<file path="src/rtl/alu_seq_pkg.sv">
// ---------------------------------------------------------------------------
// alu_seq_pkg
// Shared definitions for the ALU command sequencer:
//   - opcode byte values understood by the Processing_Unit
//   - filler characters that are dropped while waiting for an opcode
//   - response status codes and FSM state encoding
//   - small byte classification helpers
// ---------------------------------------------------------------------------
package alu_seq_pkg;

    // Opcode bytes are the ASCII operator characters so a terminal can drive
    // the unit directly: '+', '-', '*', '/', '&', '|'.
    localparam logic [7:0] OP_ADD = 8'h2B;
    localparam logic [7:0] OP_SUB = 8'h2D;
    localparam logic [7:0] OP_MUL = 8'h2A;
    localparam logic [7:0] OP_DIV = 8'h2F;
    localparam logic [7:0] OP_AND = 8'h26;
    localparam logic [7:0] OP_OR  = 8'h7C;

    // Whitespace / line endings tolerated between commands.
    localparam logic [7:0] CH_SPACE = 8'h20;
    localparam logic [7:0] CH_LF    = 8'h0A;
    localparam logic [7:0] CH_CR    = 8'h0D;

    // Value returned in place of a quotient when the divisor is zero.
    localparam logic [7:0] DIV0_DATA = 8'hFF;

    typedef enum logic [1:0] {
        ST_OK    = 2'b00,
        ST_OVF   = 2'b01,
        ST_BADOP = 2'b10,
        ST_DIV0  = 2'b11
    } status_t;

    typedef enum logic [2:0] {
        IDLE  = 3'd0,
        GET_A = 3'd1,
        GET_B = 3'd2,
        WAIT  = 3'd3,
        RESP  = 3'd4
    } state_t;

    function automatic logic is_legal_op(input logic [7:0] b);
        return (b == OP_ADD) || (b == OP_SUB) || (b == OP_MUL) ||
               (b == OP_DIV) || (b == OP_AND) || (b == OP_OR);
    endfunction

    function automatic logic is_skip(input logic [7:0] b);
        return (b == CH_SPACE) || (b == CH_LF) || (b == CH_CR);
    endfunction

endpackage : alu_seq_pkg

</file>
<file path="src/rtl/alu_command_sequencer.sv">
// ---------------------------------------------------------------------------
// alu_command_sequencer
// Byte-stream front end for the Processing_Unit. Collects a three-byte
// command (opcode, operand A, operand B), presents it to the ALU, waits the
// ALU latency, then returns the result byte and a status code through a
// valid/ready response port.
//
// Parameters
//   ALU_LATENCY    : edges from stable operands to valid ALU result (1..15)
//   TIMEOUT_CYCLES : inter-byte timeout, only used with ALU_SEQ_TIMEOUT_EN
//
// Build option
//   ALU_SEQ_TIMEOUT_EN : when defined, a partially received command is
//                        dropped after TIMEOUT_CYCLES idle cycles in
//                        GET_A/GET_B. When undefined, those states wait
//                        indefinitely.
//
// Ports
//   clock, reset       : clock (rising edge), asynchronous active-high reset
//   in_data/in_valid/in_ready      : command byte stream (sink)
//   alu_operation/data_a/data_b    : operands held stable for the ALU
//   alu_result/alu_overflow        : ALU outputs, sampled after the latency
//   out_data/out_status/out_valid/out_ready : response (source)
//   busy               : high whenever the FSM is not in IDLE
// ---------------------------------------------------------------------------
module alu_command_sequencer
    import alu_seq_pkg::*;
#(
    parameter int ALU_LATENCY    = 2,
    parameter int TIMEOUT_CYCLES = 1000
) (
    input  logic       clock,
    input  logic       reset,
    input  logic [7:0] in_data,
    input  logic       in_valid,
    output logic       in_ready,
    output logic [7:0] alu_operation,
    output logic [7:0] alu_data_a,
    output logic [7:0] alu_data_b,
    input  logic [7:0] alu_result,
    input  logic       alu_overflow,
    output logic [7:0] out_data,
    output logic [1:0] out_status,
    output logic       out_valid,
    input  logic       out_ready,
    output logic       busy
);

    // Elaboration-time parameter sanity checks.
    generate
        if (ALU_LATENCY < 1 || ALU_LATENCY > 15) begin : g_bad_latency
            $error("alu_command_sequencer: ALU_LATENCY must be 1..15");
        end
        if (TIMEOUT_CYCLES < 1 || TIMEOUT_CYCLES > 65536) begin : g_bad_timeout
            $error("alu_command_sequencer: TIMEOUT_CYCLES must be 1..65536");
        end
    endgenerate

    localparam logic [3:0] LAT_LOAD = 4'(ALU_LATENCY);

    // -----------------------------------------------------------------------
    // Registers and wires
    // -----------------------------------------------------------------------
    state_t      r_state;
    state_t      w_state_next;

    logic [7:0]  r_alu_operation;
    logic [7:0]  r_alu_data_a;
    logic [7:0]  r_alu_data_b;
    logic [7:0]  r_out_data;
    status_t     r_out_status;
    logic        r_out_valid;
    logic [3:0]  r_wait_cnt;

    logic        w_in_ready;
    logic        w_busy;
    logic        w_in_fire;
    logic        w_out_fire;
    logic        w_wait_done;
    logic        w_div0;
    logic        w_timeout;

    assign w_in_fire  = in_valid & w_in_ready;
    assign w_out_fire = r_out_valid & out_ready;

    // The counter holds the number of edges still to go, so the edge that
    // sees 1 is the ALU_LATENCY-th edge after operand B was latched.
    assign w_wait_done = (r_state == WAIT) && (r_wait_cnt == 4'd1);

    // Division by zero is caught on the B byte itself so the ALU result
    // (undefined in that case) is never waited for.
    assign w_div0 = (r_alu_operation == OP_DIV) && (in_data == 8'h00);

    // -----------------------------------------------------------------------
    // Optional inter-byte timeout
    // -----------------------------------------------------------------------
`ifdef ALU_SEQ_TIMEOUT_EN
    localparam logic [15:0] IDLE_LIMIT = 16'(TIMEOUT_CYCLES - 1);

    logic [15:0] r_idle_cnt;
    logic        w_collecting;

    assign w_collecting = (r_state == GET_A) || (r_state == GET_B);

    // Fires on the edge where the idle count would reach TIMEOUT_CYCLES.
    assign w_timeout = w_collecting && !w_in_fire && (r_idle_cnt == IDLE_LIMIT);

    // Held at zero outside GET_A/GET_B, which gives the clear-on-entry.
    always_ff @(posedge clock or posedge reset) begin
        if (reset) begin
            r_idle_cnt <= 16'h0000;
        end else if (w_collecting && !w_in_fire && !w_timeout) begin
            r_idle_cnt <= r_idle_cnt + 16'h0001;
        end else begin
            r_idle_cnt <= 16'h0000;
        end
    end
`else
    assign w_timeout = 1'b0;
`endif

    // -----------------------------------------------------------------------
    // FSM: state register
    // -----------------------------------------------------------------------
    always_ff @(posedge clock or posedge reset) begin
        if (reset) begin
            r_state <= IDLE;
        end else begin
            r_state <= w_state_next;
        end
    end

    // -----------------------------------------------------------------------
    // FSM: next-state logic
    // -----------------------------------------------------------------------
    always_comb begin
        w_state_next = r_state;
        case (r_state)
            IDLE: begin
                if (w_in_fire) begin
                    if (is_legal_op(in_data)) begin
                        w_state_next = GET_A;
                    end else if (!is_skip(in_data)) begin
                        w_state_next = RESP;
                    end
                end
            end
            GET_A: begin
                if (w_in_fire) begin
                    w_state_next = GET_B;
                end else if (w_timeout) begin
                    w_state_next = IDLE;
                end
            end
            GET_B: begin
                if (w_in_fire) begin
                    w_state_next = w_div0 ? RESP : WAIT;
                end else if (w_timeout) begin
                    w_state_next = IDLE;
                end
            end
            WAIT: begin
                if (w_wait_done) begin
                    w_state_next = RESP;
                end
            end
            RESP: begin
                if (w_out_fire) begin
                    w_state_next = IDLE;
                end
            end
            default: begin
                w_state_next = IDLE;
            end
        endcase
    end

    // -----------------------------------------------------------------------
    // FSM: state-decoded outputs
    // -----------------------------------------------------------------------
    always_comb begin
        w_in_ready = 1'b0;
        w_busy     = 1'b1;
        case (r_state)
            IDLE: begin
                w_in_ready = 1'b1;
                w_busy     = 1'b0;
            end
            GET_A, GET_B: begin
                w_in_ready = 1'b1;
            end
            default: begin
                w_in_ready = 1'b0;
            end
        endcase
    end

    // -----------------------------------------------------------------------
    // Datapath registers: ALU operands, response, latency counter
    // -----------------------------------------------------------------------
    always_ff @(posedge clock or posedge reset) begin
        if (reset) begin
            r_alu_operation <= 8'h00;
            r_alu_data_a    <= 8'h00;
            r_alu_data_b    <= 8'h00;
            r_out_data      <= 8'h00;
            r_out_status    <= ST_OK;
            r_wait_cnt      <= 4'd0;
        end else begin
            case (r_state)
                IDLE: begin
                    if (w_in_fire) begin
                        if (is_legal_op(in_data)) begin
                            r_alu_operation <= in_data;
                        end else if (!is_skip(in_data)) begin
                            // Echo the offending byte so the host can see
                            // what was rejected.
                            r_out_data   <= in_data;
                            r_out_status <= ST_BADOP;
                        end
                    end
                end
                GET_A: begin
                    if (w_in_fire) begin
                        r_alu_data_a <= in_data;
                    end
                end
                GET_B: begin
                    if (w_in_fire) begin
                        r_alu_data_b <= in_data;
                        if (w_div0) begin
                            r_out_data   <= DIV0_DATA;
                            r_out_status <= ST_DIV0;
                        end else begin
                            r_wait_cnt <= LAT_LOAD;
                        end
                    end
                end
                WAIT: begin
                    r_wait_cnt <= r_wait_cnt - 4'd1;
                    if (w_wait_done) begin
                        r_out_data   <= alu_result;
                        r_out_status <= alu_overflow ? ST_OVF : ST_OK;
                    end
                end
                default: begin
                    // RESP: response held stable until it is taken.
                end
            endcase
        end
    end

    // Registered valid: rises on the edge that enters RESP and falls on the
    // transfer edge.
    always_ff @(posedge clock or posedge reset) begin
        if (reset) begin
            r_out_valid <= 1'b0;
        end else begin
            r_out_valid <= (w_state_next == RESP);
        end
    end

    // -----------------------------------------------------------------------
    // Output assignments
    // -----------------------------------------------------------------------
    assign in_ready      = w_in_ready;
    assign busy          = w_busy;
    assign alu_operation = r_alu_operation;
    assign alu_data_a    = r_alu_data_a;
    assign alu_data_b    = r_alu_data_b;
    assign out_data      = r_out_data;
    assign out_status    = r_out_status;
    assign out_valid     = r_out_valid;

endmodule : alu_command_sequencer
</file>
<file path="config.mk">
export PLATFORM = ihp-sg13g2
export DESIGN_NAME = alu_command_sequencer
export DESIGN_NICKNAME = d
export VERILOG_FILES = /design/src/rtl/alu_seq_pkg.sv /design/src/rtl/alu_command_sequencer.sv
export SDC_FILE = /design/constraint.sdc
export NUM_CORES = 1
export LEC_CHECK = 0
export ABC_AREA = 1
export ABC_CLOCK_PERIOD_IN_PS = 1100
export BUFFER_PORTS_ARGS = -buffer_cell sg13g2_buf_2
export CAP_MARGIN = 20
export CORE_ASPECT_RATIO = 1.75
export CORE_MARGIN = 20
export CORE_UTILIZATION = 48
export CTS_CLUSTER_DIAMETER = 60
export CTS_CLUSTER_SIZE = 5
export DETAILED_ROUTE_END_ITERATION = 10
export GPL_TIMING_DRIVEN = 0
export PLACE_DENSITY = 0.88
export SLEW_MARGIN = 20
export SYNTH_ARGS = -nofsm -noshare
export SYNTH_HDL_FRONTEND = slang
export SYNTH_SLANG_ARGS = --single-unit
</file>
<file path="constraint.sdc">
create_clock -name clock -period 1.1 [get_ports clock]
set_input_delay 0.22 -clock clock [delete_from_list [all_inputs] [get_ports clock]]
set_output_delay 0.22 -clock clock [all_outputs]
set_load 0.01 [all_outputs]
</file>
==> out/metrics.csv, run 1 <==
stage;metric;value;unit
detailed_routing;iteration count of the initial detailed-routing pass;4;
clocking;number of sinks handled by clock tree synthesis;41;
global_route;GR Overflow Total;0;
synthesis;total number of yosys warnings;1;
cells_and_area;Final nets;366;
power_and_ir_drop;cell internal pwr;0.003626;W
detailed_routing;violation count after the first detailed-route iteration;152;
setup_path;largest fanout on the critical path;8;
timing;slew at the pin closest to its max-slew limit;0.2358;ns
run;max cap viols;0;
cells_and_area;Antenna diodes;0;
synthesis;number of different library cells in the post-synthesis netlist;22;
timing;Slew Viols, Final;0;
detailed_routing;highest routed metal layer;Metal4;
timing;max_slew headroom;0.9060;
setup_path;Critical Path End Type;flop;
clocking;clock buffers created by TritonCTS;9;
power_and_ir_drop;Sequential Power Share;0.623;
status;failing checks;negative setup slack;
synthesis;largest cells by area after synthesis;dfrbpq_1 54%, nand2_1 13%, o21ai_1 5.9%;
clocking;TritonCTS clock tree;built;
synthesis;post-synthesis cell type with the largest combined area;dfrbpq_1;
synthesis;number of synthesized register bits;41;
global_route;number of antenna violations at the first check in global routing;0;
timing;pins over their fanout limit;0;
detailed_routing;Metal2 WL;5070;um
synthesis;predominant post-synthesis flop cell;dfrbpq_1;
detailed_routing;Metal3 Wirelength;3175;um
synthesis;sequential area share after synthesis;0.5424;
power_and_ir_drop;leakage power of the design;198.8;nW
power_and_ir_drop;sw frac;0.2394;
detailed_routing;routed wire length;8764;um
timing;final setup TNS;-0.1439;ns
timing;Final min period;1.131;ns
hold_path;classification of the worst-slack hold path;in2reg;
floorplanning;floorplan die width;106.4;um
timing;maximum frequency from static timing analysis;0.8840;GHz
clocking;Clk pin slew, worst setup/hold paths;0.04;ns
cells_and_area;layout overhead on the synthesized area;29.05;%
place;HPWL after detailed placement;6779;um
synthesis;number of cells produced by synthesis;246;
place;Placement Cell Area;4331;um^2
status;status;finished, violations left;
synthesis;synthesized cell area;3703;um^2
power_and_ir_drop;Clk network pwr share;0.139;
detailed_routing;Routed Antenna Nets;0;
setup_path;register-to-register setup slack;-0.03;ns
floorplanning;core region area;7457;um^2
cells_and_area;final design instance area without fill;4779;um^2
detailed_routing;routed vias;2039;
power_and_ir_drop;power per unit of standard cell area;997.6;nW/um^2
synthesis;cell types with the highest counts after synthesis;66 x nand2_1, 41 x dfrbpq_1, 24 x inv_1, 24 x o21ai_1, 15 x nand3_1;
floorplanning;area enclosed by the die boundary;16620;um^2
setup_path;Required @ worst endpoint;1.20;ns
global_route;pin count of the biggest net entering global routing;9;
floorplanning;number of standard-cell rows in the floorplan;30;
timing;count of final setup violators;10;
clocking;clock tree root driver cell;buf_4;
place;I/O Buffers;57;
power_and_ir_drop;reported net switching power;0.001142;W
clocking;Clock Latency Late Sink;0.22;ns
detailed_routing;Metal4 wire length;518;um
detailed_routing;remaining routing DRC violations;0;
floorplanning;# Taps;0;
setup_path;CP startpoint kind;flop;
place;weighted congestion reported at the end of routability-driven placement;0.5060;
clocking;number of hold buffers added after CTS;0;
floorplanning;die height;156.2;um
setup_path;Critical Path AT;1.23;ns
synthesis;dominant cell by count in the synthesized netlist;nand2_1;
power_and_ir_drop;combinational group share of total power;0.239;
synthesis;post-synth net total;267;
synthesis;mean area per synthesized cell;15.05;um^2
floorplanning;Initial Utilization;0.4966;
timing;count of final hold-check violations;0;
power_and_ir_drop;final total power;0.004768;W
power_and_ir_drop;Peak supply drop;0.008273;V
timing;fin crit share;1.028;
cells_and_area;count of fill cells added during filler insertion;374;
timing;unrepaired setup endpoints after global routing;true;
clocking;Max Root-Sink Buffers;2;
timing;Final Skew;0.003824;ns
setup_path;Crit Path Class;reg2reg;
global_route;gr usage total;0.07684;
clocking;number of H-tree branching levels;3;
detailed_routing;Via density;5.826;
floorplanning;I/O pins;58;
synthesis;Yosys top cell area share;0.5424;
timing;worst path setup slack after routing;-0.03120;ns
detailed_routing;final routed wire length divided by cell count;25.04;um
global_route;number of global-route vias before repair;2003;
cells_and_area;ratio of cells with drive above 1 in the final layout;0.3571;
global_route;wire length of the first global-routing pass;13470;um
-- sequential cells by signal (all words and copies together), names as in the netlist --
register       count
r_wait_cnt         4
out_data           8
alu_data_b         8
out_status         2
r_state            2
alu_data_a         8
alu_operation      8
out_valid          1
-- cells by family after synthesis --
group           Yosys count  share of synthesized area
simple gates            124                     0.2759
buf+inv                  40                    0.07252
xor+xnor                  1                   0.003920
flops                    41                     0.5424
compound gates           40                     0.1053
-- metal layers --
layer   vias up  global-route usage
Metal3       69             0.09419
Metal5        -                   0
Metal4        0            0.003246
Metal2      950              0.2269
Metal1     1020                   -
-- layout by cell type, fill, tap and decap left out --
| master | count |
|---|---|
| nand2_1 | 63 |
| buf_2 | 62 |
| dfrbpq_1 | 35 |
| inv_1 | 27 |
| buf_1 | 25 |
| o21ai_1 | 24 |
| nand3_1 | 15 |
| buf_4 | 14 |
| nor2_2 | 13 |
| inv_2 | 12 |
| nor2_1 | 11 |
| nand2_2 | 9 |
| a22oi_1 | 9 |
| dfrbpq_2 | 6 |
| a21oi_1 | 5 |
| nor2b_1 | 3 |
| buf_8 | 3 |
| nand2b_1 | 2 |
| nor3_2 | 2 |
| a21oi_2 | 2 |
| nand4_1 | 2 |
| nand2b_2 | 1 |
| nand3b_1 | 1 |
| nor3_1 | 1 |
| xor2_1 | 1 |
| and2_1 | 1 |
| buf_16 | 1 |
-- repair_timing --
action                                  in CTS  in global routing
pin swaps                                   16                 14
setup buffers                               17                  1
endpoints found under the setup margin      30                 32
gates resized for setup                     26                 12
-- power by group through the flow --
stage	logic [W]	clock network, W	registers (W)
final	0.00114	0.000661	0.00297
after global routing	0.00125	0.000713	0.00300
after CTS	0.00115	0.000665	0.00296
after detailed placement	0.00105	0	0.00297
after global placement	0.000984	0	0.00296
after floorplan	0.000371	0	0.00304
-- cell type report --
cell class              count  area (um^2)  area share
flip-flops and latches     41         2019      0.4226
multi-input cells         165         1462      0.3060
repair buffers             88        827.4      0.1731
inverters                  32        196.0     0.04100
clock buffers               9        130.6     0.02733
plain buffers               8        105.2     0.02202
clock inverters             7        38.10    0.007973
-- final timing paths --
kind / endpoint / start / cells past startpoint
worst max-delay path: out_status[1]$_DFFE_PP0P_ / r_state[0]$_DFF_PP0_ / 9
worst min-delay path: alu_data_a[7]$_DFFE_PP0P_ / in_data[7] / 3
worst max register to register: out_status[1]$_DFFE_PP0P_ / r_state[0]$_DFF_PP0_ / 9
worst min register to register: out_data[3]$_DFFE_PP0P_ / out_data[3]$_DFFE_PP0P_ / 2
max in group asynchronous: alu_data_b[5]$_DFFE_PP0P_ / reset / 5
min in group asynchronous: out_valid$_DFF_PP0_ / reset / 3
-- per-stage QoR --
step | worst slack (ns) | hold WS (ns) | utilization | std cells
floorplan | 0.1144 | 0.2850 | - | 246
global placement | -0.1183 | 0.2760 | 0.5662 | 303
detailed placement | -0.3455 | 0.2787 | 0.5808 | 318
CTS | -0.01284 | 0.2317 | 0.6355 | 351
global route | -0.08760 | 0.2341 | 0.6409 | 350
finish | -0.03120 | 0.2395 | 0.6409 | 350
-- critical path, cell delays in order (launching register included) --
cell and delay (ns):
dfrbpq_2 0.21, nand2_1 0.07, inv_1 0.06, nor3_2 0.09
nand3_1 0.12, a21oi_2 0.14, buf_8 0.11, buf_8 0.07
nand3_1 0.09, nand2_1 0.05
No activity file was read; power rests on OpenSTA's default activity.
==> run 2: changes to the inputs <==
Settings changed: CELL_PAD_IN_SITES_DETAIL_PLACEMENT set to 0, CELL_PAD_IN_SITES_GLOBAL_PLACEMENT set to 1, CORE_UTILIZATION 48 to 37.
==> run 2 against run 1 <==
Compared with the run above:
- the run still ends with negative setup slack unresolved
- fmax increased by 0.21%
- clock power about the same
- final cell count increased by 5.1%
- hold slack got worse by 0.0075 ns
- critical endpoint is now out_data[5]$_DFFE_PP0P_
- flip-flop and latch count unchanged
- wire length increased by 2.1%
- sequential share of layout area decreased by 1.3 points
- clock skew decreased by 0.0015 ns
- count of clock-buffer cells in the layout unchanged
- combinational power about the same
==> out/metrics.csv, run 2 (same netlist as run 1, synthesis figures left out) <==
stage;metric;value;unit
timing;Slew Viols, Final;0;
floorplanning;die height;172.3;um
timing;count of final hold-check violations;0;
setup_path;CP Cell Sequence;nand2_1 -> inv_1 -> nand2_2 -> nor2_2 -> nand3_1 -> a21oi_2 -> buf_8 -> buf_16 -> nand3_1 -> nand2_1;
cells_and_area;most common library cell in the layout ignoring fill and taps;buf_2;
setup_path;largest fanout on the critical path;8;
global_route;pin count of the biggest net entering global routing;9;
detailed_routing;iteration count of the initial detailed-routing pass;4;
timing;pins over their fanout limit;0;
place;weighted congestion reported at the end of routability-driven placement;0.5075;
place;HPWL after detailed placement;6684;um
timing;worst path setup slack after routing;-0.02883;ns
clocking;number of sinks handled by clock tree synthesis;41;
detailed_routing;highest routed metal layer;Metal4;
clocking;clock buffers created by TritonCTS;9;
cells_and_area;Antenna diodes;0;
detailed_routing;routed vias;2020;
cells_and_area;Final nets;384;
power_and_ir_drop;Peak supply drop;0.01100;V
detailed_routing;violation count after the first detailed-route iteration;106;
floorplanning;I/O pins;58;
timing;count of final setup violators;4;
timing;worst hold margin;0.2319;ns
clocking;Max Root-Sink Buffers;2;
setup_path;Critical Path End Type;flop;
detailed_routing;final routed wire length divided by cell count;24.32;um
clocking;number of hold buffers added after CTS;0;
run;max cap viols;0;
global_route;GR Overflow Total;0;
setup_path;Critical-path top delay cell;dfrbpq_2;
status;status;finished, violations left;
timing;Final min period;1.129;ns
clocking;clock tree root driver cell;buf_4;
cells_and_area;ratio of cells with drive above 1 in the final layout;0.3587;
setup_path;CP startpoint kind;flop;
detailed_routing;Metal2 WL;5349;um
hold_path;classification of the worst-slack hold path;in2reg;
timing;final setup TNS;-0.04779;ns
setup_path;Required @ worst endpoint;1.21;ns
detailed_routing;Via density;5.489;
floorplanning;area enclosed by the die boundary;19930;um^2
status;failing checks;negative setup slack;
clocking;Clk pin slew, worst setup/hold paths;0.04;ns
place;DP Worst Slack;-0.2868;ns
power_and_ir_drop;power per unit of standard cell area;969.1;nW/um^2
timing;unrepaired setup endpoints after global routing;true;
floorplanning;# Taps;0;
global_route;gr usage total;0.06100;
timing;max_slew headroom;0.9006;
floorplanning;floorplan die width;115.6;um
global_route;wire length of the first global-routing pass;12880;um
cells_and_area;layout overhead on the synthesized area;33.66;%
detailed_routing;Metal3 Wirelength;3282;um
floorplanning;core region area;9685;um^2
setup_path;largest incremental delay on the critical path;0.20;ns
setup_path;Critical Path AT;1.24;ns
floorplanning;Initial Utilization;0.3824;
clocking;TritonCTS clock tree;built;
timing;maximum frequency from static timing analysis;0.8859;GHz
place;I/O Buffers;57;
timing;slew at the pin closest to its max-slew limit;0.2493;ns
timing;Final Skew;0.002372;ns
detailed_routing;Metal4 wire length;317;um
clocking;number of H-tree branching levels;3;
setup_path;Crit Path Class;reg2reg;
floorplanning;number of standard-cell rows in the floorplan;34;
power_and_ir_drop;leakage power of the design;321.2;nW
global_route;number of global-route vias before repair;1954;
cells_and_area;most frequent cells in the layout;64 x buf_2, 58 x nand2_1, 44 x buf_1;
detailed_routing;remaining routing DRC violations;0;
cells_and_area;fraction of the core area covered by cells at the end of the flow;0.5111;
clocking;Clock Latency Late Sink;0.22;ns
detailed_routing;Routed Antenna Nets;0;
detailed_routing;routed wire length;8950;um
timing;fin crit share;1.026;
global_route;number of antenna violations at the first check in global routing;0;
## run 2: path summary, 6_finish.rpt
path	slack, ns	cells after the start	startpoint	endpoint
max	-0.03	10	alu_operation[2]$_DFFE_PP0P_	out_data[5]$_DFFE_PP0P_
min	0.23	3	in_data[6]	alu_operation[6]$_DFFE_PP0P_
max reg2reg	-0.03	10	alu_operation[2]$_DFFE_PP0P_	out_data[5]$_DFFE_PP0P_
min reg2reg	0.29	2	out_data[0]$_DFFE_PP0P_	out_data[0]$_DFFE_PP0P_
max in group asynchronous	0.36	5	reset	out_data[0]$_DFFE_PP0P_
min in group asynchronous	0.32	3	reset	r_wait_cnt[3]$_DFFE_PP0P_
## run 2: layer usage
metal	GRT usage	vias to the layer above
Metal1	-	1059
Metal2	0.1802	909
Metal3	0.07973	52
Metal4	0	0
Metal5	0	-
## run 2: final cells by class
class,count,area [um^2]
timing repair buffer,106,976.1
inverter,32,196.0
fill,582,4736
buffer,8,99.79
clock inverter,7,38.10
sequential,41,2029
clock buffer,9,130.6
multi-input combinational,165,1481
## run 2: stage by stage
step | instances | total power (W) | cell area [um^2]
after floorplan | 246 | 0.003414 | 3705
after global placement | 303 | 0.003967 | 4222
after detailed placement | 319 | 0.004018 | 4338
after CTS | 345 | 0.004724 | 4652
after global routing | 368 | 0.005038 | 4950
final | 368 | 0.004797 | 4950
## run 2: repair_timing
action | 4_1_cts | 5_1_grt
gates resized for setup | 18 | 26
setup endpoints to repair | 25 | 32
pin swaps | 8 | 23
setup buffers | 11 | 25
endpoints found under the hold margin | 0 | 0
## run 2: report_power, final
part	switching (W)	internal, W	total (W)
Combinational	0.000590	0.000568	0.00116
Sequential	0.000214	0.00277	0.00298
Clock	0.000340	0.000319	0.000660
## run 2: worst max-delay path: cells and delay by family, from the launching register on
kind | cells | cell delay [ns]
buffers and inverters | 3 | 0.23
AND/OR/NAND/NOR | 6 | 0.44
flip-flops | 1 | 0.20
AO/OA/AOI/OAI | 1 | 0.14
==> run 3: changes to the inputs <==
Settings changed: ABC_AREA 1 to not set, CORE_UTILIZATION 37 to 38.
==> run 3 against run 2 <==
Compared with the run above:
- the run still ends with negative setup slack unresolved
- synthesized cell count decreased by 26%
- cell area decreased by 2.7%
- critical path type unchanged
- register-to-register slack got worse by 0.11 ns
- core utilization increased by 1.8 points
- clock skew increased by 0.0051 ns
- synthesized area decreased by 3.5%
- via count decreased by 17%
- sequential power about the same
- critical path depth decreased by 3
- flip-flop and latch count unchanged
==> out/metrics.csv, run 3 <==
stage;metric;value;unit
timing;worst path setup slack after routing;-0.1416;ns
clocking;Max Root-Sink Buffers;2;
power_and_ir_drop;leakage power of the design;300.4;nW
timing;maximum frequency from static timing analysis;0.8054;GHz
synthesis;synthesized cell area;3573;um^2
synthesis;number of different library cells in the post-synthesis netlist;31;
detailed_routing;violation count after the first detailed-route iteration;101;
hold_path;classification of the worst-slack hold path;in2reg;
power_and_ir_drop;final total power;0.005105;W
timing;Final Skew;0.007453;ns
power_and_ir_drop;Peak supply drop;0.006528;V
setup_path;largest fanout on the critical path;8;
timing;unrepaired setup endpoints after global routing;true;
hold_path;WHS Path Cells;2;
status;failing checks;negative setup slack;
setup_path;Crit Path Class;reg2reg;
status;status;finished, violations left;
synthesis;largest cells by area after synthesis;dfrbpq_1 56%, mux2_1 12%, o21ai_1 3.3%;
setup_path;destination of the worst register-to-register timing path;out_data[1]$_DFFE_PP0P_;
clocking;number of hold buffers added after CTS;0;
timing;max_slew headroom;0.9016;
synthesis;number of synthesized register bits;41;
cells_and_area;Antenna diodes;0;
cells_and_area;layout overhead on the synthesized area;34.79;%
timing;pins over their fanout limit;0;
timing;count of final hold-check violations;0;
floorplanning;core region area;9101;um^2
clocking;Clock Latency Late Sink;0.23;ns
synthesis;post-synthesis cell type with the largest combined area;dfrbpq_1;
synthesis;post-synth net total;204;
timing;count of final setup violators;13;
power_and_ir_drop;cell internal pwr;0.003904;W
setup_path;Required @ worst endpoint;1.22;ns
timing;fin crit share;1.129;
power_and_ir_drop;combinational group share of total power;0.276;
setup_path;CP startpoint kind;flop;
setup_path;Critical Path AT;1.36;ns
floorplanning;area enclosed by the die boundary;19060;um^2
hold_path;Hold Path End;alu_data_a[2]$_DFFE_PP0P_;
place;DP Worst Slack;-0.5963;ns
detailed_routing;routed wire length;8197;um
global_route;pin count of the biggest net entering global routing;9;
synthesis;number of cells produced by synthesis;183;
setup_path;reg2reg start;alu_operation[3]$_DFFE_PP0P_;
power_and_ir_drop;reported net switching power;0.001200;W
power_and_ir_drop;Clk network pwr share;0.134;
detailed_routing;iteration count of the initial detailed-routing pass;4;
global_route;number of antenna violations at the first check in global routing;0;
place;I/O Buffers;56;
floorplanning;Initial Utilization;0.3925;
cells_and_area;Final nets;310;
synthesis;predominant post-synthesis flop cell;dfrbpq_1;
power_and_ir_drop;Sequential Power Share;0.590;
floorplanning;# Taps;0;
cells_and_area;most frequent cells in the layout;63 x buf_2, 34 x dfrbpq_1, 30 x buf_1;
detailed_routing;routed vias;1668;
detailed_routing;remaining routing DRC violations;0;
place;HPWL after detailed placement;6122;um
setup_path;Critical Path Source;alu_operation[3]$_DFFE_PP0P_;
detailed_routing;Routed Antenna Nets;0;
global_route;GR Overflow Total;0;
synthesis;dominant cell by count in the synthesized netlist;dfrbpq_1;
floorplanning;I/O pins;58;
timing;Slew Viols, Final;0;
power_and_ir_drop;sw frac;0.2351;
setup_path;register-to-register setup slack;-0.14;ns
global_route;wire length of the first global-routing pass;11790;um
timing;Final min period;1.242;ns
clocking;Clk pin slew, worst setup/hold paths;0.05;ns
synthesis;sequential area share after synthesis;0.5623;
clocking;number of H-tree branching levels;3;
power_and_ir_drop;power per unit of standard cell area;1060;nW/um^2
timing;slew at the pin closest to its max-slew limit;0.2466;ns
synthesis;cell types with the highest counts after synthesis;41 x dfrbpq_1, 24 x mux2_1, 21 x inv_1;
clocking;number of sinks handled by clock tree synthesis;41;
floorplanning;number of standard-cell rows in the floorplan;33;
hold_path;startpoint of the lowest-slack hold path;in_data[2];
floorplanning;die height;168.3;um
setup_path;number of cell instances on the worst register-to-register path;7;
detailed_routing;Via density;5.673;
cells_and_area;ratio of cells with drive above 1 in the final layout;0.3605;
synthesis;Yosys top cell area share;0.5623;
clocking;clock tree root driver cell;buf_4;
place;weighted congestion reported at the end of routability-driven placement;0.4958;
cells_and_area;fraction of the core area covered by cells at the end of the flow;0.5291;
global_route;number of global-route vias before repair;1682;
cells_and_area;most common library cell in the layout ignoring fill and taps;buf_2;
global_route;gr usage total;0.05997;
detailed_routing;final routed wire length divided by cell count;27.88;um
setup_path;Critical Path End Type;flop;
clocking;TritonCTS clock tree;built;
floorplanning;floorplan die width;113.3;um
synthesis;total number of yosys warnings;1;
run;max cap viols;0;
synthesis;mean area per synthesized cell;19.52;um^2
clocking;clock buffers created by TritonCTS;9;
-- run 3: changes by cell type in the layout (fill, tap and decap cells not counted), moves of 5 or more --
cell and delta:
buf_1 -14, inv_2 -8, mux2_1 +24, nand2_1 -49, nand2_2 -12, nand2b_1 +9, nand3_1 -11, nor2_1 -10
nor2_2 -10, nor4_2 +5, o21ai_1 -11
-- run 3: metal layers --
| metal | global-route usage | routed length, um | up-vias |
|---|---|---|---|
| Metal5 | 0 | 0 | - |
| Metal3 | 0.08071 | 3207 | 50 |
| Metal2 | 0.1692 | 4548 | 736 |
| Metal4 | 0 | 441 | 0 |
| Metal1 | - | - | 882 |
-- run 3: per-stage QoR --
stage                     instance area, um^2  TNS, ns  hold WS (ns)  std cells
after floorplan                          3618  -0.4745        0.2875        183
after global placement                   4126   -5.888        0.2765        239
after detailed placement                 4235   -12.20        0.2765        254
after CTS                                4520   -2.322        0.2052        277
after global routing                     4815   -3.036        0.1892        294
final                                    4815   -1.265        0.2077        294
-- run 3: what timing repair did --
item,in CTS,in global routing
endpoints found under the setup margin,38,37
setup buffers,11,21
pin swaps,9,13
resized for setup,21,20
-- run 3: layout make-up --
cell class | count | area, um^2
fillers | 517 | 4286
flip-flops and latches | 41 | 2021
multi-input cells | 113 | 1397
repair buffers | 98 | 987.0
clock buffers | 9 | 130.6
plain buffers | 5 | 125.2
inverters | 21 | 116.1
clock inverters | 7 | 38.10
-- run 3: worst max-delay path, cell delays in order, from the launching register on --
cell and delay [ns]:
dfrbpq_2 0.19, nand4_1 0.14, nor4_2 0.16, nand4_1 0.15
a21oi_2 0.09, nor2b_2 0.14, buf_8 0.11, mux2_1 0.15
-- run 3: worst max path at each step --
stage,end,slack [ns]
floorplan,out_data[0]$_DFFE_PP0P_,-0.06
CTS,out_data[5]$_DFFE_PP0P_,-0.22
finish,out_data[1]$_DFFE_PP0P_,-0.14
detailed placement,out_data[3]$_DFFE_PP0P_,-0.60
global route,out_data[1]$_DFFE_PP0P_,-0.24
global placement,alu_operation[0]$_DFFE_PP0P_,-0.26
-- run 3: cells by family after synthesis --
kind of cell	count (synthesis)	synth area share
mux	24	0.1219
xor+xnor	2	0.008127
flops	41	0.5623
compound gates	32	0.09235
simple gates	55	0.1549
buf+inv	29	0.06044
-- run 3: power groups by stage --
stage	Combinational, W	Clock (W)	Sequential, W
finish	0.00141	0.000682	0.00301
global route	0.00152	0.000760	0.00306
CTS	0.00131	0.000692	0.00302
detailed placement	0.00128	0	0.00303
global placement	0.00124	0	0.00302
floorplan	0.000555	0	0.00310
